This run uses the ASAP7 PDK with modified .lib files. The gates' delay, capacitance and power values were changed, so the results differ from those of the original ASAP7. The other PDK files (.lef, .gds, wire RC) are unchanged.

[src/rtl/fp_sqrt_iter.sv]
// fp_sqrt_iter: multi-cycle IEEE-754 square root, restoring digit recurrence, one root bit per cycle.
// Ports: clk, rst_n (async active-low); in_valid/in_ready/A operand handshake;
//        out_valid/out_ready/result/invalid/inexact result handshake.
// Define FSQRT_ROUND_NEAREST_EN for round-to-nearest-even; otherwise the root is truncated.
module fp_sqrt_iter #(
    parameter int EXP_W = 8,
    parameter int MAN_W = 23
) (
    input  logic                 clk,
    input  logic                 rst_n,
    input  logic                 in_valid,
    output logic                 in_ready,
    input  logic [EXP_W+MAN_W:0] A,
    output logic                 out_valid,
    input  logic                 out_ready,
    output logic [EXP_W+MAN_W:0] result,
    output logic                 invalid,
    output logic                 inexact
);
    localparam int W  = 1 + EXP_W + MAN_W;
    localparam int R  = MAN_W + 2;
    localparam int RW = R + 3;
    localparam int CW = $clog2(R);
    localparam logic [EXP_W-1:0] EMAX   = '1;
    localparam logic [EXP_W-1:0] BIAS_H = EMAX >> 2;
    localparam logic [W-1:0]     QNAN   = {1'b0, EMAX, 1'b1, {(MAN_W-1){1'b0}}};
    typedef enum logic [1:0] {IDLE, CALC, ROUND, DONE} state_t;
    state_t           state, next_state;
    logic             a_sign;
    logic [EXP_W-1:0] a_exp;
    logic [MAN_W-1:0] a_frac;
    logic             is_nan, special, spec_inv, accept;
    logic [W-1:0]     spec_res;
    logic [2*R-1:0]   rad;
    logic [RW-1:0]    rem, rem_sh, trial, diff;
    logic [R-1:0]     root;
    logic [EXP_W-1:0] exp_r;
    logic [CW-1:0]    cnt;
    logic             ge, guard, sticky, inc;
    logic [MAN_W:0]   fsum;

    assign {a_sign, a_exp, a_frac} = A;
    assign accept = in_valid & in_ready;

    // Special operands resolve in one step; priority NaN, zero/subnormal, negative, +Inf.
    always_comb begin
        is_nan   = (a_exp == EMAX) && (a_frac != '0);
        special  = (a_exp == EMAX) || (a_exp == '0) || a_sign;
        spec_res = is_nan ? QNAN : (a_exp == '0) ? {a_sign, {(W-1){1'b0}}} : a_sign ? QNAN : A;
        spec_inv = is_nan ? ~a_frac[MAN_W-1] : (a_exp != '0) && a_sign;
    end

    // One restoring step: bring down two radicand bits, try subtracting 4q+1.
    assign rem_sh = {rem[RW-3:0], rad[2*R-1 -: 2]};
    assign trial  = {1'b0, root, 2'b01};
    assign diff   = rem_sh - trial;
    assign ge     = rem_sh >= trial;
    assign guard  = root[0];
    assign sticky = |rem;
`ifdef FSQRT_ROUND_NEAREST_EN
    assign inc = guard & (sticky | root[1]);
`else
    assign inc = 1'b0;
`endif
    // Rounding on the fraction only; a carry-out means the significand reached 2.0.
    assign fsum = {1'b0, root[R-2:1]} + {{MAN_W{1'b0}}, inc};

    always_ff @(posedge clk or negedge rst_n) begin
        if (!rst_n) state <= IDLE;
        else state <= next_state;
    end

    always_comb begin
        next_state = state;
        case (state)
            IDLE:    next_state = accept ? (special ? DONE : CALC) : IDLE;
            CALC:    next_state = (cnt == '0) ? ROUND : CALC;
            ROUND:   next_state = DONE;
            DONE:    next_state = out_ready ? IDLE : DONE;
            default: next_state = IDLE;
        endcase
    end

    always_comb begin
        in_ready  = rst_n && (state == IDLE);
        out_valid = (state == DONE);
    end

    // Odd unbiased exponent (even biased field, since bias is odd) doubles the radicand.
    // Result exponent (E+bias)/2 is formed without a wide adder: E>>1 + bias>>1 + E[0].
    always_ff @(posedge clk or negedge rst_n) begin
        if (!rst_n) begin
            rad   <= '0;
            rem   <= '0;
            root  <= '0;
            exp_r <= '0;
            cnt   <= '0;
        end else if (state == IDLE && accept) begin
            rad   <= a_exp[0] ? {2'b01, a_frac, {(MAN_W+2){1'b0}}} : {1'b1, a_frac, {(MAN_W+3){1'b0}}};
            rem   <= '0;
            root  <= '0;
            exp_r <= {1'b0, a_exp[EXP_W-1:1]} + BIAS_H + {{(EXP_W-1){1'b0}}, a_exp[0]};
            cnt   <= CW'(MAN_W + 1);
        end else if (state == CALC) begin
            rad  <= rad << 2;
            rem  <= ge ? diff : rem_sh;
            root <= {root[R-2:0], ge};
            cnt  <= cnt - CW'(1);
        end
    end

    always_ff @(posedge clk or negedge rst_n) begin
        if (!rst_n) begin
            result  <= '0;
            invalid <= 1'b0;
            inexact <= 1'b0;
        end else if (state == IDLE && accept && special) begin
            result  <= spec_res;
            invalid <= spec_inv;
            inexact <= 1'b0;
        end else if (state == ROUND) begin
            result  <= {1'b0, exp_r + {{(EXP_W-1){1'b0}}, fsum[MAN_W]},
                        fsum[MAN_W] ? {MAN_W{1'b0}} : fsum[MAN_W-1:0]};
            invalid <= 1'b0;
            inexact <= guard | sticky;
        end
    end
endmodule

[config.mk]
export PLATFORM = asap7
export DESIGN_NAME = fp_sqrt_iter
export DESIGN_NICKNAME = d
export VERILOG_FILES = /design/src/rtl/fp_sqrt_iter.sv
export SDC_FILE = /design/constraint.sdc
export NUM_CORES = 1
export LEC_CHECK = 0
export ABC_CLOCK_PERIOD_IN_PS = 525
export BUFFER_PORTS_ARGS = -buffer_cell BUFx2_ASAP7_75t_R
export CAP_MARGIN = 20
export CORE_AREA = 2 2 17.3 17.5
export CORNER = TC
export CTS_BUF_LIST = BUFx4_ASAP7_75t_R BUFx8_ASAP7_75t_R
export DETAILED_ROUTE_END_ITERATION = 12
export DIE_AREA = 0 0 19.3 19.5
export MAX_ROUTING_LAYER = M5
export PLACE_DENSITY = 0.85
export SETUP_SLACK_MARGIN = 50.0
export SLEW_MARGIN = 0
export SYNTH_ARGS = -nofsm -noshare
export SYNTH_HDL_FRONTEND = slang
export SYNTH_SLANG_ARGS = --single-unit
export TC_NLDM_LIB_FILES = /design/modified/asap7sc7p5t_AO_RVT_TT_nldm_211120.lib /design/modified/asap7sc7p5t_INVBUF_RVT_TT_nldm_220122.lib /design/modified/asap7sc7p5t_OA_RVT_TT_nldm_211120.lib /design/modified/asap7sc7p5t_SIMPLE_RVT_TT_nldm_211120.lib /design/modified/asap7sc7p5t_SEQ_RVT_TT_nldm_220123.lib
export TNS_END_PERCENT = 100
[constraint.sdc]
# times in ps, capacitances in fF
create_clock -name clk -period 525 [get_ports clk]
set_clock_uncertainty 20 [all_clocks]
set_input_delay 52.5 -clock clk [delete_from_list [all_inputs] [get_ports clk]]
set_output_delay 52.5 -clock clk [all_outputs]
set_load 1 [all_outputs]
[asap7_excerpts/config.mk]
# Some lines of asap7/config.mk
# A value set with ?= is a default, which the design's own settings replace.
export DONT_USE_CELLS          = *x1p*_ASAP7* *xp*_ASAP7*
export DONT_USE_CELLS          += SDF* ICG*
export IO_PLACER_H             ?= M4
export IO_PLACER_V             ?= M5
export MIN_ROUTING_LAYER       ?= M2
export MIN_CLK_ROUTING_LAYER   ?= M4
export MAX_ROUTING_LAYER       ?= M7
[asap7_excerpts/tech.lef]
# Some lines of asap7/lef/asap7_tech_1x_201209.lef
LAYER M1
  TYPE ROUTING ;
  DIRECTION VERTICAL ;
  PITCH 0.036 ;
  WIDTH 0.018 ;
END M1
LAYER M2
  TYPE ROUTING ;
  DIRECTION HORIZONTAL ;
  WIDTH 0.018 ;
  PITCH 0.045 0.036 ;
END M2
LAYER M3
  TYPE ROUTING ;
  DIRECTION VERTICAL ;
  PITCH 0.036 ;
  WIDTH 0.018 ;
END M3
LAYER M4
  TYPE ROUTING ;
  DIRECTION HORIZONTAL ;
  PITCH 0.048 ;
  WIDTH 0.024 ;
END M4
LAYER M5
  TYPE ROUTING ;
  DIRECTION VERTICAL ;
  PITCH 0.048 ;
  WIDTH 0.024 ;
END M5
LAYER M6
  TYPE ROUTING ;
  DIRECTION HORIZONTAL ;
  PITCH 0.064 ;
  WIDTH 0.032 ;
END M6
LAYER M7
  TYPE ROUTING ;
  DIRECTION VERTICAL ;
  PITCH 0.064 ;
  WIDTH 0.032 ;
  TYPE ROUTING ;
  DIRECTION VERTICAL ;
END M7
# Some lines of asap7/lef/asap7sc7p5t_28_R_1x_220121a.lef
SITE asap7sc7p5t
  CLASS CORE ;
  SIZE 0.054 BY 0.270 ;
END asap7sc7p5t
[asap7_excerpts/setRC.tcl]
# Some lines of asap7/setRC.tcl
# Resistance in kohm and capacitance in fF, per um of wire. Final timing uses extracted values instead.
set_layer_rc -layer M2 -resistance 4.62311E-02 -capacitance 1.84542E-01
set_layer_rc -layer M3 -resistance 3.63251E-02 -capacitance 1.53955E-01
set_layer_rc -layer M4 -resistance 2.03083E-02 -capacitance 1.89434E-01
set_layer_rc -layer M5 -resistance 1.93005E-02 -capacitance 1.71593E-01
set_layer_rc -layer M6 -resistance 1.18619E-02 -capacitance 1.76146E-01
set_layer_rc -layer M7 -resistance 1.25311E-02 -capacitance 1.47030E-01
set_wire_rc -signal -resistance 3.23151E-02 -capacitance 1.73323E-01
set_wire_rc -clock -resistance 5.13971E-02 -capacitance 1.44549E-01
[asap7_excerpts/modified/cells.lib]
/* Modified .lib (not the original ASAP7 values) */
/* An excerpt, not the whole library; the values are the modified ones that the flow read. It holds,
   for a selection of cell families, the type with the most total area after synthesis of the first
   run. Some cells of the worst setup path after synthesis of the first run are included. Some of
   that path's arcs have their delay table, with only the index points near the path's slews and
   loads. Of an arc's conditions, only those that set its delay on the path are kept. Further tables
   are examples, with their first few index points only. All files have the units and conditions of
   the first. Other cells, attributes and tables are omitted. */
/* /design/modified/asap7sc7p5t_AO_RVT_TT_nldm_211120.lib (modified) */
library (asap7sc7p5t_AO_RVT_TT_nldm_211120) {
  delay_model : table_lookup;
  capacitive_load_unit (1,ff);
  leakage_power_unit : "1pW";
  time_unit : "1ps";
  voltage_unit : "1V";
  input_threshold_pct_fall : 50;
  input_threshold_pct_rise : 50;
  nom_voltage : 0.7;
  output_threshold_pct_fall : 50;
  output_threshold_pct_rise : 50;
  slew_lower_threshold_pct_fall : 10;
  slew_lower_threshold_pct_rise : 10;
  slew_upper_threshold_pct_fall : 90;
  slew_upper_threshold_pct_rise : 90;
  lu_table_template (delay_template_7x7_x1) {
    variable_1 : input_net_transition;
    variable_2 : total_output_net_capacitance;
  }
  power_lut_template (power_template_7x7_x1) {
    variable_1 : input_transition_time;
    variable_2 : total_output_net_capacitance;
  }
  cell (AO21x1_ASAP7_75t_R) {
    area : 0.08748;
    leakage_power () {
      value : 88.5731;
    }
    pin (Y) {
      direction : output;
      function : "(A1 * A2) + (B)";
      internal_power () {
        related_pin : "B";
        when : "(!A1 * !A2)";
        rise_power (power_template_7x7_x1) {
          index_1 ("5, 10, 20");
          index_2 ("0.72, 1.44");
          values ( \
            "0.105115, 0.109331", \
            "0.100788, 0.104766", \
            "0.0965494, 0.0999021" \
          );
        }
      }
    }
    pin (A1) {
      direction : input;
      capacitance : 0.528224;
    }
    pin (A2) {
      direction : input;
      capacitance : 0.541519;
    }
    pin (B) {
      direction : input;
      capacitance : 0.5422;
    }
  }
  cell (AO221x1_ASAP7_75t_R) {
    area : 0.1458;
    pin (Y) {
      direction : output;
      function : "(A1 * A2) + (B1 * B2) + (C)";
      timing () {
        related_pin : "B1";
        timing_sense : positive_unate;
        timing_type : combinational;
        when : "(A1 * !A2 * B2 * !C)";
        cell_fall (delay_template_7x7_x1) {
          index_1 ("20, 40, 80");
          index_2 ("0.72, 1.44, 2.88");
          values ( \
            "24.6427, 27.5047, 32.2472", \
            "29.2754, 32.1818, 36.883", \
            "35.6315, 38.5844, 43.553" \
          );
        }
      }
    }
    pin (A1) {
      direction : input;
      capacitance : 0.448314;
    }
    pin (A2) {
      direction : input;
      capacitance : 0.415726;
    }
    pin (B1) {
      direction : input;
      capacitance : 0.491944;
    }
    pin (B2) {
      direction : input;
      capacitance : 0.460706;
    }
    pin (C) {
      direction : input;
      capacitance : 0.457575;
    }
  }
}
/* /design/modified/asap7sc7p5t_INVBUF_RVT_TT_nldm_220122.lib (modified) */
library (asap7sc7p5t_INVBUF_RVT_TT_nldm_211120) {
  lu_table_template (delay_template_7x7_x1) {
    variable_1 : input_net_transition;
    variable_2 : total_output_net_capacitance;
  }
  power_lut_template (power_template_7x7_x1) {
    variable_1 : input_transition_time;
    variable_2 : total_output_net_capacitance;
  }
  cell (BUFx2_ASAP7_75t_R) {
    area : 0.0729;
    leakage_power () {
      value : 64.1202;
    }
    pin (Y) {
      direction : output;
      function : "A";
      internal_power () {
        related_pin : "A";
        rise_power (power_template_7x7_x1) {
          index_1 ("5, 10");
          index_2 ("1.44, 2.88, 5.76");
          values ( \
            "0.194648, 0.203956, 0.212362", \
            "0.190566, 0.199101, 0.20862" \
          );
        }
      }
    }
    pin (A) {
      direction : input;
      capacitance : 0.544965;
    }
  }
  cell (BUFx6f_ASAP7_75t_R) {
    area : 0.1458;
    pin (Y) {
      direction : output;
      function : "A";
      timing () {
        related_pin : "A";
        timing_sense : positive_unate;
        timing_type : combinational;
        cell_fall (delay_template_7x7_x1) {
          index_1 ("10, 20");
          index_2 ("5.76, 11.52");
          values ( \
            "22.9266, 27.2591", \
            "27.0007, 31.3337" \
          );
        }
      }
    }
    pin (A) {
      direction : input;
      capacitance : 1.22693;
    }
  }
  cell (INVx1_ASAP7_75t_R) {
    area : 0.04374;
    leakage_power () {
      value : 49.1124;
    }
    pin (Y) {
      direction : output;
      function : "!A";
      timing () {
        related_pin : "A";
        timing_sense : negative_unate;
        timing_type : combinational;
        cell_rise (delay_template_7x7_x1) {
          index_1 ("40, 80");
          index_2 ("1.44, 2.88, 5.76");
          values ( \
            "19.8707, 27.1067, 38.3634", \
            "26.9984, 37.1911, 52.1468" \
          );
        }
      }
    }
    pin (A) {
      direction : input;
      capacitance : 0.824504;
    }
  }
}
/* /design/modified/asap7sc7p5t_OA_RVT_TT_nldm_211120.lib (modified) */
library (asap7sc7p5t_OA_RVT_TT_nldm_211120) {
  lu_table_template (delay_template_7x7_x1) {
    variable_1 : input_net_transition;
    variable_2 : total_output_net_capacitance;
  }
  cell (OA211x2_ASAP7_75t_R) {
    area : 0.11664;
    leakage_power () {
      value : 117.25;
    }
    pin (Y) {
      direction : output;
      function : "(A1 * B * C) + (A2 * B * C)";
      timing () {
        related_pin : "B";
        timing_sense : positive_unate;
        timing_type : combinational;
        when : "(A1 * A2 * C)";
        cell_fall (delay_template_7x7_x1) {
          index_1 ("5, 10");
          index_2 ("1.44, 2.88, 5.76");
          values ( \
            "26.3175, 29.3243, 34.1454", \
            "27.6266, 30.6586, 35.4512" \
          );
        }
      }
    }
    pin (A1) {
      direction : input;
      capacitance : 0.449045;
    }
    pin (A2) {
      direction : input;
      capacitance : 0.475555;
    }
    pin (B) {
      direction : input;
      capacitance : 0.362307;
    }
    pin (C) {
      direction : input;
      capacitance : 0.372098;
    }
  }
}
/* /design/modified/asap7sc7p5t_SIMPLE_RVT_TT_nldm_211120.lib (modified) */
library (asap7sc7p5t_SIMPLE_RVT_TT_nldm_211120) {
  lu_table_template (delay_template_7x7_x1) {
    variable_1 : input_net_transition;
    variable_2 : total_output_net_capacitance;
  }
  cell (AND2x2_ASAP7_75t_R) {
    area : 0.08748;
    leakage_power () {
      value : 76.3909;
    }
    pin (Y) {
      direction : output;
      function : "(A * B)";
      timing () {
        related_pin : "A";
        timing_sense : positive_unate;
        timing_type : combinational;
        cell_rise (delay_template_7x7_x1) {
          index_1 ("5, 10, 20");
          index_2 ("1.44, 2.88, 5.76");
          values ( \
            "20.4065, 24.1694, 30.7071", \
            "21.6785, 25.4301, 31.993", \
            "24.1028, 27.848, 34.3942" \
          );
        }
      }
    }
    pin (A) {
      direction : input;
      capacitance : 0.483326;
    }
    pin (B) {
      direction : input;
      capacitance : 0.526322;
    }
  }
  cell (MAJx2_ASAP7_75t_R) {
    area : 0.13122;
    leakage_power () {
      value : 102.253;
    }
    pin (Y) {
      direction : output;
      function : "(A * B) + (A * C) + (B * C)";
      timing () {
        related_pin : "C";
        timing_sense : positive_unate;
        timing_type : combinational;
        when : "(!A * B)";
        cell_fall (delay_template_7x7_x1) {
          index_1 ("10, 20");
          index_2 ("2.88, 5.76");
          values ( \
            "35.8342, 42.332", \
            "39.0306, 45.5276" \
          );
        }
      }
    }
    pin (A) {
      direction : input;
      capacitance : 0.567737;
    }
    pin (B) {
      direction : input;
      capacitance : 1.07132;
    }
    pin (C) {
      direction : input;
      capacitance : 0.91106;
    }
  }
  cell (NAND2x1_ASAP7_75t_R) {
    area : 0.08748;
    leakage_power () {
      value : 62.9525;
    }
    pin (Y) {
      direction : output;
      function : "(!A) + (!B)";
    }
    pin (A) {
      direction : input;
      capacitance : 1.13871;
    }
    pin (B) {
      direction : input;
      capacitance : 1.13888;
    }
  }
  cell (NAND3x1_ASAP7_75t_R) {
    area : 0.16038;
    pin (Y) {
      direction : output;
      function : "(!A) + (!B) + (!C)";
      timing () {
        related_pin : "B";
        timing_sense : negative_unate;
        timing_type : combinational;
        cell_rise (delay_template_7x7_x1) {
          index_1 ("10, 20, 40");
          index_2 ("0.72, 1.44");
          values ( \
            "16.7426, 20.3912", \
            "21.0494, 24.7164", \
            "28.3258, 32.9682" \
          );
        }
      }
    }
    pin (A) {
      direction : input;
      capacitance : 1.48762;
    }
    pin (B) {
      direction : input;
      capacitance : 1.44938;
    }
    pin (C) {
      direction : input;
      capacitance : 1.3892;
    }
  }
  cell (NOR2x1_ASAP7_75t_R) {
    area : 0.08748;
    leakage_power () {
      value : 39.3901;
    }
    pin (Y) {
      direction : output;
      function : "(!A * !B)";
      timing () {
        related_pin : "A";
        timing_sense : negative_unate;
        timing_type : combinational;
        cell_rise (delay_template_7x7_x1) {
          index_1 ("5, 10, 20");
          index_2 ("0.72, 1.44");
          values ( \
            "12.06, 15.7057", \
            "14.0138, 17.6883", \
            "17.1159, 21.2047" \
          );
        }
      }
    }
    pin (A) {
      direction : input;
      capacitance : 1.27173;
    }
    pin (B) {
      direction : input;
      capacitance : 1.29182;
    }
  }
  cell (OR3x1_ASAP7_75t_R) {
    area : 0.08748;
    leakage_power () {
      value : 91.8714;
    }
    pin (Y) {
      direction : output;
      function : "(A) + (B) + (C)";
    }
    pin (A) {
      direction : input;
      capacitance : 0.697981;
    }
    pin (B) {
      direction : input;
      capacitance : 0.652613;
    }
    pin (C) {
      direction : input;
      capacitance : 0.652951;
    }
  }
  cell (OR3x2_ASAP7_75t_R) {
    area : 0.10206;
    pin (Y) {
      direction : output;
      function : "(A) + (B) + (C)";
      timing () {
        related_pin : "C";
        timing_sense : positive_unate;
        timing_type : combinational;
        cell_fall (delay_template_7x7_x1) {
          index_1 ("20, 40, 80");
          index_2 ("2.88, 5.76, 11.52");
          values ( \
            "29.6441, 34.2845, 42.026", \
            "32.3606, 36.9901, 44.6905", \
            "36.6913, 41.4701, 49.3403" \
          );
        }
      }
    }
    pin (A) {
      direction : input;
      capacitance : 0.697923;
    }
    pin (B) {
      direction : input;
      capacitance : 0.650312;
    }
    pin (C) {
      direction : input;
      capacitance : 0.684955;
    }
  }
  cell (TIEHIx1_ASAP7_75t_R) {
    area : 0.04374;
    leakage_power () {
      value : 0.561173;
    }
    pin (H) {
      direction : output;
      function : "1";
    }
  }
  cell (XNOR2x2_ASAP7_75t_R) {
    area : 0.16038;
    leakage_power () {
      value : 130.095;
    }
    pin (Y) {
      direction : output;
      function : "(A * B) + (!A * !B)";
      timing () {
        related_pin : "A";
        timing_sense : positive_unate;
        timing_type : combinational;
        when : "B";
        cell_rise (delay_template_7x7_x1) {
          index_1 ("5, 10, 20");
          index_2 ("1.44, 2.88, 5.76");
          values ( \
            "25.0254, 29.2488, 36.5017", \
            "26.3449, 30.5677, 37.8221", \
            "28.914, 33.1229, 40.3502" \
          );
        }
      }
    }
    pin (A) {
      direction : input;
      capacitance : 1.26445;
    }
    pin (B) {
      direction : input;
      capacitance : 1.22245;
    }
  }
}
/* /design/modified/asap7sc7p5t_SEQ_RVT_TT_nldm_220123.lib (modified) */
library (asap7sc7p5t_SEQ_RVT_TT_nldm_220123) {
  lu_table_template (delay_template_7x7) {
    variable_1 : input_net_transition;
    variable_2 : total_output_net_capacitance;
  }
  power_lut_template (passive_power_template_7x1) {
    variable_1 : input_transition_time;
  }
  cell (DFFASRHQNx1_ASAP7_75t_R) {
    area : 0.37908;
    leakage_power () {
      value : 251.043;
    }
    pin (QN) {
      direction : output;
      function : "IQN";
      timing () {
        related_pin : "CLK";
        timing_sense : non_unate;
        timing_type : rising_edge;
        cell_fall (delay_template_7x7) {
          index_1 ("5, 10");
          index_2 ("2.88, 5.76");
          values ( \
            "78.6428, 94.355", \
            "80.6661, 96.3782" \
          );
        }
      }
    }
    pin (CLK) {
      direction : input;
      capacitance : 0.55085;
      internal_power () {
        when : "(!D * !RESETN * !SETN * !QN)";
        rise_power (passive_power_template_7x1) {
          index_1 ("5, 10, 20");
          values ( \
            "0.18157, 0.179593, 0.176275" \
          );
        }
      }
    }
    pin (D) {
      direction : input;
      capacitance : 0.668398;
    }
    pin (RESETN) {
      direction : input;
      capacitance : 0.88035;
    }
    pin (SETN) {
      direction : input;
      capacitance : 1.28455;
    }
    ff (IQN,IQNN) {
      clear : "!SETN";
      clocked_on : "CLK";
      next_state : "!D";
      preset : "!RESETN";
    }
  }
}
# results with the modified .lib
# Word level (Yosys, flattened, before mapping)
# Index checks and enable logic that the tools add are counted.
# totals
input_bits	36
word_cells	61
ff_bits	152
# op_classes
n_reduce_logical	15
n_mux	25
n_eq_ne	4
addsub	4
n_lt_le_gt_ge	1
n_bitwise	3
# op_table
cell	n
$mux 50	3
$mux 32	4
$mux 28	3
$mux 25	2
$mux 31	1
$ge 28x27->1	1
$reduce_or 28->1	1
$sub 28x27->28	1
$reduce_bool 23->1	1
$mux 5	2
$add 7x6->8 const B	1
$add 8x1->8	1
$eq 8x8->1 const B	1
$logic_not 8->1	1
$mux 2	4
$pmux 2 s4	1
$reduce_bool 8->1	1
$logic_and 1x1->1	5
$logic_not 5->1	1
$mux 1	5
$sub 5x1->5 const B	1
$eq 2x2->1 const B	2
$reduce_bool 2->1	2
$eq 2x1->1 const B	1
other kinds (5)	6

# Longest topological paths before layout
# Gate-level depths: netlist of the first run.
# logic_depth
word_depth	6
depth_mapped	13

# Least setup slack after synthesis of the first run
# No wires, ideal clock.
# synth_path
kind	register -> register
from	register root[19]
to	register rem[24]
setup_ps	21.8
synth_period_minus_slack_ps	446.4
n_path_buf	3
stages_incl_launch_ff	13
slack_ps	78.6
arrival_time_ps	404.6
cell_sequence	DFFASRHQNx1 > INVx1 > NAND2x1 > AO221x1 > OA211x2 > AO21x1 > MAJx2 > OR3x2 > BUFx6f > BUFx6f > NAND3x1 > AO32x1 > BUFx3
# synth_via
elab_chain_len	4
word_cells_on_any_way	5
# synth_rtl
element	line_no	rtl
start, declared	36	logic [R-1:0] root;
start signal, assigned	107	root <= {root[R-2:0], ge};
$sub 28x27->28 or $ge 28x27->1 (tied branches)	56, 57	
$mux 28 (*)	106	rem <= ge ? diff : rem_sh;
$mux 28 (*)	104	end else if (state == CALC) begin
$mux 28 (*)	98	end else if (state == IDLE && accept) begin
end signal, assigned	106	
end, declared	35	logic [RW-1:0] rem, rem_sh, trial, diff;
# Every way passes the cells marked *; elsewhere a longest branch is shown, timed or not. The select of a mux whose other input is x is not followed.
# A chain may end at the register's enable or synchronous reset.

# Worst setup path in the final report of the first run
# layout_path
from	register rem[18]
to	register rem[13]
# layout_via
elab_chain_len	4
# layout_rtl
element	line_no	rtl
$ge 28x27->1	57	assign ge = rem_sh >= trial;
$mux 28	106	
$mux 28	104	
$mux 28	98	
# No other way between the ends. The select of a mux whose other input is x is not followed.

# The excerpt's cells in the synthesized netlist of the first run
# synth_cell_usage
cell	n	area_um2
DFFASRHQNx1	127	48.143
AO21x1	79	6.911
BUFx2	82	5.978
AND2x2	65	5.686
XNOR2x2	35	5.613
INVx1	105	4.593
OR3x1	51	4.461
OA211x2	38	4.432
NAND2x1	43	3.762
AO221x1	13	1.895
MAJx2	10	1.312
NOR2x1	14	1.225
NAND3x1	6	0.962
BUFx6f	3	0.437
OR3x2	2	0.204
TIEHIx1	1	0.044
other types (30)	268	33.009
total	942	128.668

# Slew, load and delay along the worst setup path after synthesis of the first run
# No wires, ideal clock.
# synth_path_start
kind	register -> register
launch_clock_arrival_ps	0.0
# synth_path_arcs
cell	pins	edge_in_out	in_slew_ps	load_cap_fF	cell_delay_ps	out_arrival_ps
DFFASRHQNx1	CLK to QN	rise to fall	0.0	4.74	86.8	86.8
INVx1	A to Y	fall to rise	58.4	3.04	32.5	119.2
NAND2x1	A to Y	rise to fall	38.6	2.27	22.9	142.1
AO221x1	B1 to Y	fall to fall	32.7	0.36	26.1	168.2
OA211x2	B to Y	fall to fall	8.1	1.08	26.4	194.6
AO21x1	A2 to Y	fall to fall	10.8	3.04	23.4	218.0
MAJx2	C to Y	fall to fall	19.8	3.74	40.9	258.9
OR3x2	C to Y	fall to fall	22.9	4.21	32.2	291.1
BUFx6f	A to Y	fall to fall	16.9	7.97	27.4	318.5
BUFx6f	A to Y	fall to fall	15.9	9.65	28.2	346.7
NAND3x1	B to Y	fall to rise	18.0	0.40	18.6	365.3
AO32x1	A2 to Y	rise to rise	20.7	0.64	20.7	386.0
BUFx3	A to Y	rise to rise	11.1	0.67	18.6	404.6
# synth_capture
arrival_time_ps	404.6
required_ps	483.2
slack_ps	78.6

# results with the modified .lib
==> results of run 1 <==
cell usage in the layout (no fill, tap or decap), types with 20 or more instances in the layout:
master       instances
BUFx2              133
DFFASRHQNx1        127
TIEHIx1            127
INVx1              105
AO21x1              79
AND2x2              65
OR3x1               51
NAND2x1             43
AO32x1              43
OA211x2             38
OAI21x1             35
XNOR2x2             35
BUFx3               31
OA21x2              25
AOI21x1             21
AND3x1              20
metal layers:
metal / GRT usage / part of all wire / wire length [µm] / vias up
M4: 0.0220 / 0.12 / 329 / 103
M6: - / 0 / 0 / 0
M1: - / - / - / 3466
M2: 0.192 / 0.32 / 886 / 5259
M7: - / 0 / 0 / -
M5: 0.0195 / 0.029 / 80 / 0
M3: 0.192 / 0.53 / 1470 / 840
worst max-delay path, cell delays in order, from the launching register on:
cell         delay (ps)
DFFASRHQNx1          98
INVx1                25
AO22x1               30
AO221x1              24
OA211x2              27
AO21x1               24
MAJx2                42
OR3x4                52
BUFx12f              34
AND2x4               23
XNOR2x1              12
AO32x1               22
state kept, by name, indices dropped and copies added, names as in the netlist, 2 cells and up:
signal,cells
rem,28
root,25
exp_r,8
cnt,5
state,2
result,32
rad,25
worst max-delay path by stage:
stage / slack (ps) / end
4_1_cts: 57 / rem[13]
6_report: 59 / rem[13]
2_1_floorplan: 79 / rem[24]
3_5_place_dp: 46 / rem[13]
5_1_grt: 51 / rem[25]
3_3_place_gp: 53 / rem[11]
cells by family after synthesis:
family          Yosys count  share of synthesized area
simple gates            252                      0.190
other cells               1                   0.000340
compound gates          272                      0.237
fa+ha+maj                11                     0.0118
flops                   127                      0.374
xor+xnor                 63                     0.0807
buf+inv                 216                      0.106
final cells by class:
type                            instances  share of cell area
Clock buffer                           21              0.0242
Sequential cell                       127               0.330
Tie cell                              127              0.0381
Clock inverter                         10             0.00510
Multi-Input combinational cell        598               0.458
Tap cell                              112              0.0224
Inverter                              105              0.0315
Timing Repair Buffer                  169              0.0903
through the flow:
step | power, W | instance area (µm²) | hold WS (ps)
2_1_floorplan | 0.00189 | 134 | 7.74
3_3_place_gp | 0.00192 | 136 | 35.0
3_5_place_dp | 0.00194 | 136 | 34.9
4_1_cts | 0.00224 | 145 | 0.988
5_1_grt | 0.00233 | 146 | 0.253
6_report | 0.00226 | 146 | 3.23
where the power goes:
group          leakage (nW)  total, W  internal (W)  switching (W)
Combinational          48.0   0.00153      0.000765       0.000764
Clock                  3.01  0.000279      0.000149       0.000129
Sequential             18.5  0.000449      0.000313       0.000135
repair_timing:
item | CTS | global route
endpoints found under the setup margin | 6 | 5
endpoints found under the hold margin | 48 | 3
resized for setup | 1 | 1
cloned | 0 | 1
pin swaps | 0 | 0
hold buffers | 61 | 2
setup buffers | 3 | 3
==> metrics.md, run 1 <==
| Metric | Value |
|---|---|
| Synth warn | `1` |
| Reg clk slew, reported paths | `21 ps` |
| Crit path capture type | `flip-flop` |
| Register area | `48.1 µm²` |
| Clk sink count | `127` |
| Footprint of the multi-input gates | `66.9 µm²` |
| Cts bufs inserted | `17` |
| First-pass GRT wire length | `4.36 mm` |
| Antenna violation net count after detailed routing | `0` |
| Routed vias/inst | `7.62` |
| Startpoint Class | `flip-flop` |
| Reg2Reg Depth | `11` |
| WL final | `2.76 mm` |
| RePlAce Congestion | `0.663` |
| Core area | `230 µm²` |
| DR vias | `9668` |
| Die Height | `19.5 µm` |
| Pwr dens | `15500 mW/mm²` |
| Period utilization | `0.888` |
| Crit Path Class | `flip-flop to flip-flop` |
| Min-delay src | `A[1]` |
| Starting Density | `0.559` |
| Main area contributors after synthesis | `DFFASRHQNx1, AO21x1, BUFx2, AND2x2, XNOR2x2` |
| Detail Placement HPWL | `1.91 mm` |
| Finished Core Util | `0.634` |
| Number of global-route vias before repair | `8707` |
| Final WS setup | `58.7 ps` |
| Most common cell in the netlist | `DFFASRHQNx1` |
| Total Routing Usage GR | `0.115` |
| Syn-to-layout area delta | `13.4%` |
| Tmin final | `466 ps` |
| Detailed-router iteration count before antenna repair | `4` |
| Synthesized cell area | `129 µm²` |
| Slew HR | `0.217` |
| Crit path from | `rem[18]` |
| Critical R2R Launch | `rem[18]` |
| # placed instances | `1168` |
| Die area | `376 µm²` |
| Synth Register Bits | `127` |
| Count of unique library cells instantiated by Yosys | `46` |
| Crit path DAT | `516 ps` |
| RSZ-0062 raised after global routing | `no` |
| Clk root buf | `BUFx4` |
| Setup violators final | `0` |
| Drt drc | `0` |
| VDD IR-drop max | `5410 µV` |
| Buffers on Ports | `71` |
| Pre-CTS WS | `46.0 ps` |
| R2r endpoint | `rem[13]` |
| Crit-path max FO | `21` |
| Min-delay worst type | `primary input to flip-flop` |
| Asr flop ratio synth | `1.00` |
| Flop2flop setup slack | `59 ps` |
| Seq/Total Area, Yosys | `0.374` |
| Layout cell share with drive strength beyond 1 | `0.357` |
| Status | `completed` |
| H-Tree Level Count | `4` |
| Max-cap violations | `0` |
| Slew Limit Fails | `0` |
| Top FF cell, synth | `DFFASRHQNx1` |
| Fin Setup TNS | `0 ps` |
| Gate Count Post-Synth | `942` |
| Commonest cells in the netlist | `DFFASRHQNx1, INVx1, BUFx2` |
| Worst EP required | `575 ps` |
| CTS tree | `done` |
| Least-Margin Pin Slew | `250 ps` |
| Number of I/O pins | `72` |
| Yosys top cell by area | `DFFASRHQNx1` |
| Leakage | `69.6 nW` |
| Hold EP | `rad[27]` |
| Worst hold path depth | `5` |
| N_diodes | `0` |
| Largest net degree at the start of global routing | `80` |
| GRT overflow | `0` |
| Clock Latency Late Sink | `94 ps` |
| Fin. Hold Viols | `0` |
| Final non-filler cell total | `1269` |
| NumNets Final | `1182` |
| Clock Tree Buf Depth | `2` |
| Avg Cell Area, Syn | `0.137 µm²` |
| Row Count | `56` |
| Number of fill cells | `1089` |
| Starting DRC count in detailed routing | `286` |
| Maximum clock rate | `2.14 GHz` |
| Avg WL per Cell | `2.18 µm` |
| Die width | `19.3 µm` |
| Post-synth top area share | `0.374` |
No activity file was read; power rests on OpenSTA's default activity.
==> run 2, diff against run 1 <==
- ABC_CLOCK_PERIOD_IN_PS: 525 -> 606
- clock period: 525 -> 606 ps (I/O delays scaled with it)
# results with the modified .lib
==> run 2 against run 1 <==
  * Fmax is 7.8% lower
  * Die area unchanged
  * Core utilization fell by 1.6 points
  * Sequential power is 7.1% lower
  * Clock power is 15% lower
  * Cell area decreased by 2.6%
  * Routed wire length is 4.3% lower
==> metrics.md, run 2 (synthesis results as in run 1) <==
| Metric | Value |
|---|---|
| Final instance area | `142 µm²` |
| H-Tree Level Count | `4` |
| Most frequent cells in the layout | `DFFASRHQNx1, TIEHIx1, BUFx2` |
| Worst EP required | `673 ps` |
| Fin Setup TNS | `0 ps` |
| Routed vias/inst | `7.55` |
| Detailed-router iteration count before antenna repair | `4` |
| N_diodes | `0` |
| Number of fill cells | `1106` |
| Clock Tree Buf Depth | `2` |
| Fin. Hold Viols | `0` |
| Buf/Inv on CP | `0` |
| Tmin final | `506 ps` |
| Avg WL per Cell | `2.15 µm` |
| Clk root buf | `BUFx4` |
| Worst path max stage delay | `109 ps` |
| Slew Limit Fails | `0` |
| Max-cap violations | `0` |
| Die Height | `19.5 µm` |
| DR vias | `9259` |
| Min-delay worst type | `primary input to flip-flop` |
| Core area | `230 µm²` |
| RePlAce Congestion | `0.669` |
| Crit path DAT | `573 ps` |
| Max reg flops | `32` |
| Crit path cell chain | `XNOR2x1, AND2x4, AND5x2, AND2x2, AND3x1, OA21x2, OR3x2, AND4x1, XNOR2x2, AO32x1` |
| RSZ-0062 raised after global routing | `no` |
| Status | `completed` |
| Die area | `376 µm²` |
| Setup violators final | `0` |
| Maximum clock rate | `1.98 GHz` |
| Crit-path max FO | `30` |
| Min Hold Slack | `6.02 ps` |
| VDD IR-drop max | `4850 µV` |
| Leakage | `66.7 nW` |
| Cts bufs inserted | `17` |
| Pwr dens | `13300 mW/mm²` |
| Crit Path Class | `flip-flop to flip-flop` |
| Crit-path leading delay family | `simple AND/OR/NAND/NOR gates` |
| Total Routing Usage GR | `0.111` |
| Setup bufs post-CTS | `0` |
| Crit path max-delay cell type | `DFFASRHQNx1` |
| Syn-to-layout area delta | `10.5%` |
| Buffers on Ports | `71` |
| Largest Register | `result` |
| Clock Latency Late Sink | `97 ps` |
| Starting DRC count in detailed routing | `336` |
| GRT overflow | `0` |
| Detail Placement HPWL | `1.82 mm` |
| Number of global-route vias before repair | `8405` |
| First-pass GRT wire length | `4.22 mm` |
| Layout cell share with drive strength beyond 1 | `0.333` |
| WL final | `2.64 mm` |
| Starting Density | `0.559` |
| Slew HR | `0.189` |
| Die width | `19.3 µm` |
| Reg clk slew, reported paths | `21 ps` |
| Startpoint Class | `flip-flop` |
| Crit path capture type | `flip-flop` |
| Period utilization | `0.834` |
| Row Count | `56` |
| CTS tree | `done` |
| Regs by FF count | `result x32, rem x28` |
| Drt drc | `0` |
| Number of I/O pins | `72` |
| Clk sink count | `127` |
| Largest net degree at the start of global routing | `82` |
| NumNets Final | `1140` |
| Dpl cell area | `134 µm²` |
| Antenna violation net count after detailed routing | `0` |
| Least-Margin Pin Slew | `259 ps` |
run 2: cell types whose count changed in the layout (fill, tap and decap cells not counted), sizes merged:
cell and delta:
BUF -42
run 2: layout make-up:
cell class / instances / area, µm² / area share
clock buffers: 21 / 3.38 / 0.0238
multi-input cells: 598 / 66.8 / 0.470
flip-flops and latches: 127 / 48.1 / 0.339
inverters: 105 / 4.59 / 0.0323
repair buffers: 127 / 9.58 / 0.0674
well taps: 112 / 3.27 / 0.0230
tie cells: 127 / 5.55 / 0.0391
clock inverters: 10 / 0.758 / 0.00533
run 2: repair_timing:
item,CTS,global route
setup endpoints to repair,0,0
endpoints found under the hold margin,82,1
hold buffers,47,1
run 2: final timing paths:
path	start	end	slack, ps	depth (start not counted)
max reg2reg	root[18]	rem[25]	100	10
min	in_valid	cnt[1]	6	3
min reg2reg	exp_r[6]	exp_r[6]	41	1
max	root[18]	rem[25]	100	10
max in group asynchronous	rst_n	root[4]	474	4
min in group asynchronous	rst_n	exp_r[0]	11	4
run 2: per-stage QoR:
step                utilization  worst slack, ps  power [W]  std cells
global route              0.617             90.7    0.00197       1227
global placement          0.584              114    0.00163       1148
finish                    0.617              100    0.00190       1227
CTS                       0.617              105    0.00189       1226
detailed placement        0.584              110    0.00165       1148
floorplan                     -              160    0.00164       1068
run 2: worst min-delay path: stages:
cell,delay [ps]
BUFx2,17
NAND2x1,35
OA21x2,24
run 2: per-layer routing:
| metal | track usage | part of all wire | routed length (µm) | vias to the layer above |
|---|---|---|---|---|
| M6 | - | 0 | 0 | 0 |
| M1 | - | - | - | 3388 |
| M3 | 0.184 | 0.53 | 1400 | 677 |
| M7 | - | 0 | 0 | - |
| M2 | 0.185 | 0.34 | 897 | 5117 |
| M4 | 0.0241 | 0.11 | 283 | 77 |
| M5 | 0.0175 | 0.022 | 59 | 0 |
run 2: power breakdown:
group	internal (W)	total [W]	switching (W)
registers	0.000272	0.000417	0.000145
logic	0.000627	0.00124	0.000617
clock network	0.000124	0.000236	0.000113
==> run 3, diff against run 2 <==
- ABC_CLOCK_PERIOD_IN_PS: 606 -> 489
- clock period: 606 -> 489 ps (I/O delays scaled with it)
# results with the modified .lib
==> run 3 against run 2 <==
  * Worst hold slack lost 2.1 ps
  * Cell area grew 6.4%
  * Via count grew 5.8%
  * Sequential cell count is the same
  * Worst setup slack lost 45 ps
  * Critical path depth is the same
  * Cell count grew 8.4%
  * Sequential power grew 9.1%
  * Combinational power grew 44%
  * Die area is the same
  * Largest cell class unchanged
  * Largest power group unchanged
==> metrics.md, run 3 (synthesis results as in run 1) <==
| Metric | Value |
|---|---|
| Status | `completed` |
| Fin. Hold Viols | `0` |
| Crit Path Class | `flip-flop to flip-flop` |
| Number of global-route vias before repair | `8975` |
| Die width | `19.3 µm` |
| R2r endpoint | `rem[25]` |
| Number of I/O pins | `72` |
| Crit path DAT | `498 ps` |
| Drt drc | `0` |
| M2 GRT Util | `0.199` |
| Crit path from | `rem[5]` |
| N_diodes | `0` |
| Avg WL per Cell | `2.14 µm` |
| Clk root buf | `BUFx4` |
| Critical R2R Launch | `rem[5]` |
| Reg2Reg Depth | `10` |
| Worst path max stage delay | `96 ps` |
| Pre-CTS WS | `13.3 ps` |
| Reg clk slew, reported paths | `20 ps` |
| Period utilization | `0.886` |
| Layout cell share with drive strength beyond 1 | `0.392` |
| Crit path max-delay cell type | `DFFASRHQNx1` |
| Slew Limit Fails | `0` |
| Clk sink count | `127` |
| Buffers on Ports | `71` |
| Routed vias/inst | `7.37` |
| Tmin final | `433 ps` |
| DR vias | `9799` |
| Layer with the highest usage | `M2` |
| Startpoint Class | `flip-flop` |
| Least-Margin Pin Slew | `285 ps` |
| Row Count | `56` |
| CTS tree | `done` |
| Worst setup path endpoint | `rem[25]` |
| Crit path cell chain | `XNOR2x2, AND2x2, NAND3x1, OR3x2, AO31x2, AOI211x1, NAND3x1, AND4x1, XNOR2x2, AO32x1` |
| First-pass GRT wire length | `4.48 mm` |
| GRT overflow | `0` |
| Detail Placement HPWL | `1.92 mm` |
| Detailed-router iteration count before antenna repair | `4` |
| Commonest non-fill, non-tap cell in the layout | `BUFx2` |
| M3 Use GR | `0.198` |
| Crit path capture type | `flip-flop` |
| Most frequent cells in the layout | `BUFx2, DFFASRHQNx1, TIEHIx1` |
| Starting DRC count in detailed routing | `228` |
| NumNets Final | `1244` |
| Total Routing Usage GR | `0.118` |
| RePlAce Congestion | `0.670` |
| Pwr dens | `16700 mW/mm²` |
| WL final | `2.85 mm` |
| Clock Latency Late Sink | `94 ps` |
| M4 Track Usage GR | `0.0209` |
| Final WS setup | `55.7 ps` |
| Worst EP required | `554 ps` |
| Flop2flop setup slack | `56 ps` |
| Cts bufs inserted | `17` |
| Die area | `376 µm²` |
| Core area | `230 µm²` |
| Clock Tree Buf Depth | `2` |
| Max reg flops | `32` |
| Largest Register | `result` |
| H-Tree Level Count | `4` |
| Starting Density | `0.559` |
| Maximum clock rate | `2.31 GHz` |
| Leakage | `73.2 nW` |
| Fin Setup TNS | `0 ps` |
| Min-delay worst type | `primary input to flip-flop` |
| Slew HR | `0.109` |
| Largest net degree at the start of global routing | `109` |
| Setup violators final | `0` |
| RSZ-0062 raised after global routing | `no` |
| Max-cap violations | `0` |
| Regs by FF count | `result x32, rem x28` |
| Crit-path max FO | `4` |
| Antenna violation net count after detailed routing | `0` |
| Syn-to-layout area delta | `17.6%` |
| Die Height | `19.5 µm` |
| VDD IR-drop max | `5980 µV` |
run 3: cell count changes in the layout (fill, tap and decap cells not counted), sizes merged:
| cell | change |
|---|---|
| INV | +1 |
| BUF | +101 |
| OR3 | +1 |
run 3: worst min-delay path by stage:
stage / startpoint / endpoint / slack, ps / cells after the start
floorplan: rst_n / cnt[0] / 4 / 0
global placement: rst_n / exp_r[0] / 35 / 1
detailed placement: rst_n / exp_r[0] / 36 / 1
CTS: out_ready / state[1] / 0.4 / 5
global route: A[18] / rad[44] / 0.9 / 5
finish: A[18] / rad[44] / 4 / 5
run 3: metrics by stage:
| stage | cells | area (µm²) | hold slack (ps) | power (W) | util |
|---|---|---|---|---|---|
| 3_3_place_gp | 1185 | 138 | 35.2 | 0.00209 | 0.599 |
| 2_1_floorplan | 1068 | 134 | 4.14 | 0.00204 | - |
| 5_1_grt | 1330 | 151 | 0.861 | 0.00261 | 0.657 |
| 3_5_place_dp | 1185 | 138 | 35.7 | 0.00211 | 0.599 |
| 4_1_cts | 1309 | 149 | 0.434 | 0.00245 | 0.648 |
| 6_report | 1330 | 151 | 3.93 | 0.00252 | 0.657 |
run 3: layout make-up:
cell class / instances / area, µm²
fill: 1057 / 79.0
multi-input combinational: 599 / 67.1
sequential: 127 / 48.1
timing repair buffer: 230 / 18.5
tie: 127 / 5.55
inverter: 105 / 4.59
tap: 112 / 3.27
clock buffer: 19 / 3.25
clock inverter: 11 / 0.802
run 3: layer usage:
layer / vias to the layer above / wire, µm
M1: 3591 / -
M2: 5302 / 894
M3: 817 / 1520
M4: 89 / 366
M5: 0 / 70
M6: 0 / 0
M7: - / 0
run 3: where the power goes:
| part | switching (W) | internal [W] |
|---|---|---|
| combinational | 0.000871 | 0.000908 |
| sequential | 0.000118 | 0.000337 |
| clock | 0.000139 | 0.000149 |
| total | 0.00113 | 0.00139 |
run 3: worst max-delay path: cells and delay by family, from the launching register on:
family	cells	cell delay, ps
simple gates	5	139
flops	1	96
xor+xnor	2	94
compound gates	3	74
run 3: timing repair:
action,CTS,global route
hold buffers,80,3
pin swaps,1,5
endpoints found under the setup margin,24,19
setup buffers,14,16
hold endpoints to repair,58,3
resized for setup,2,9
cloned,0,2
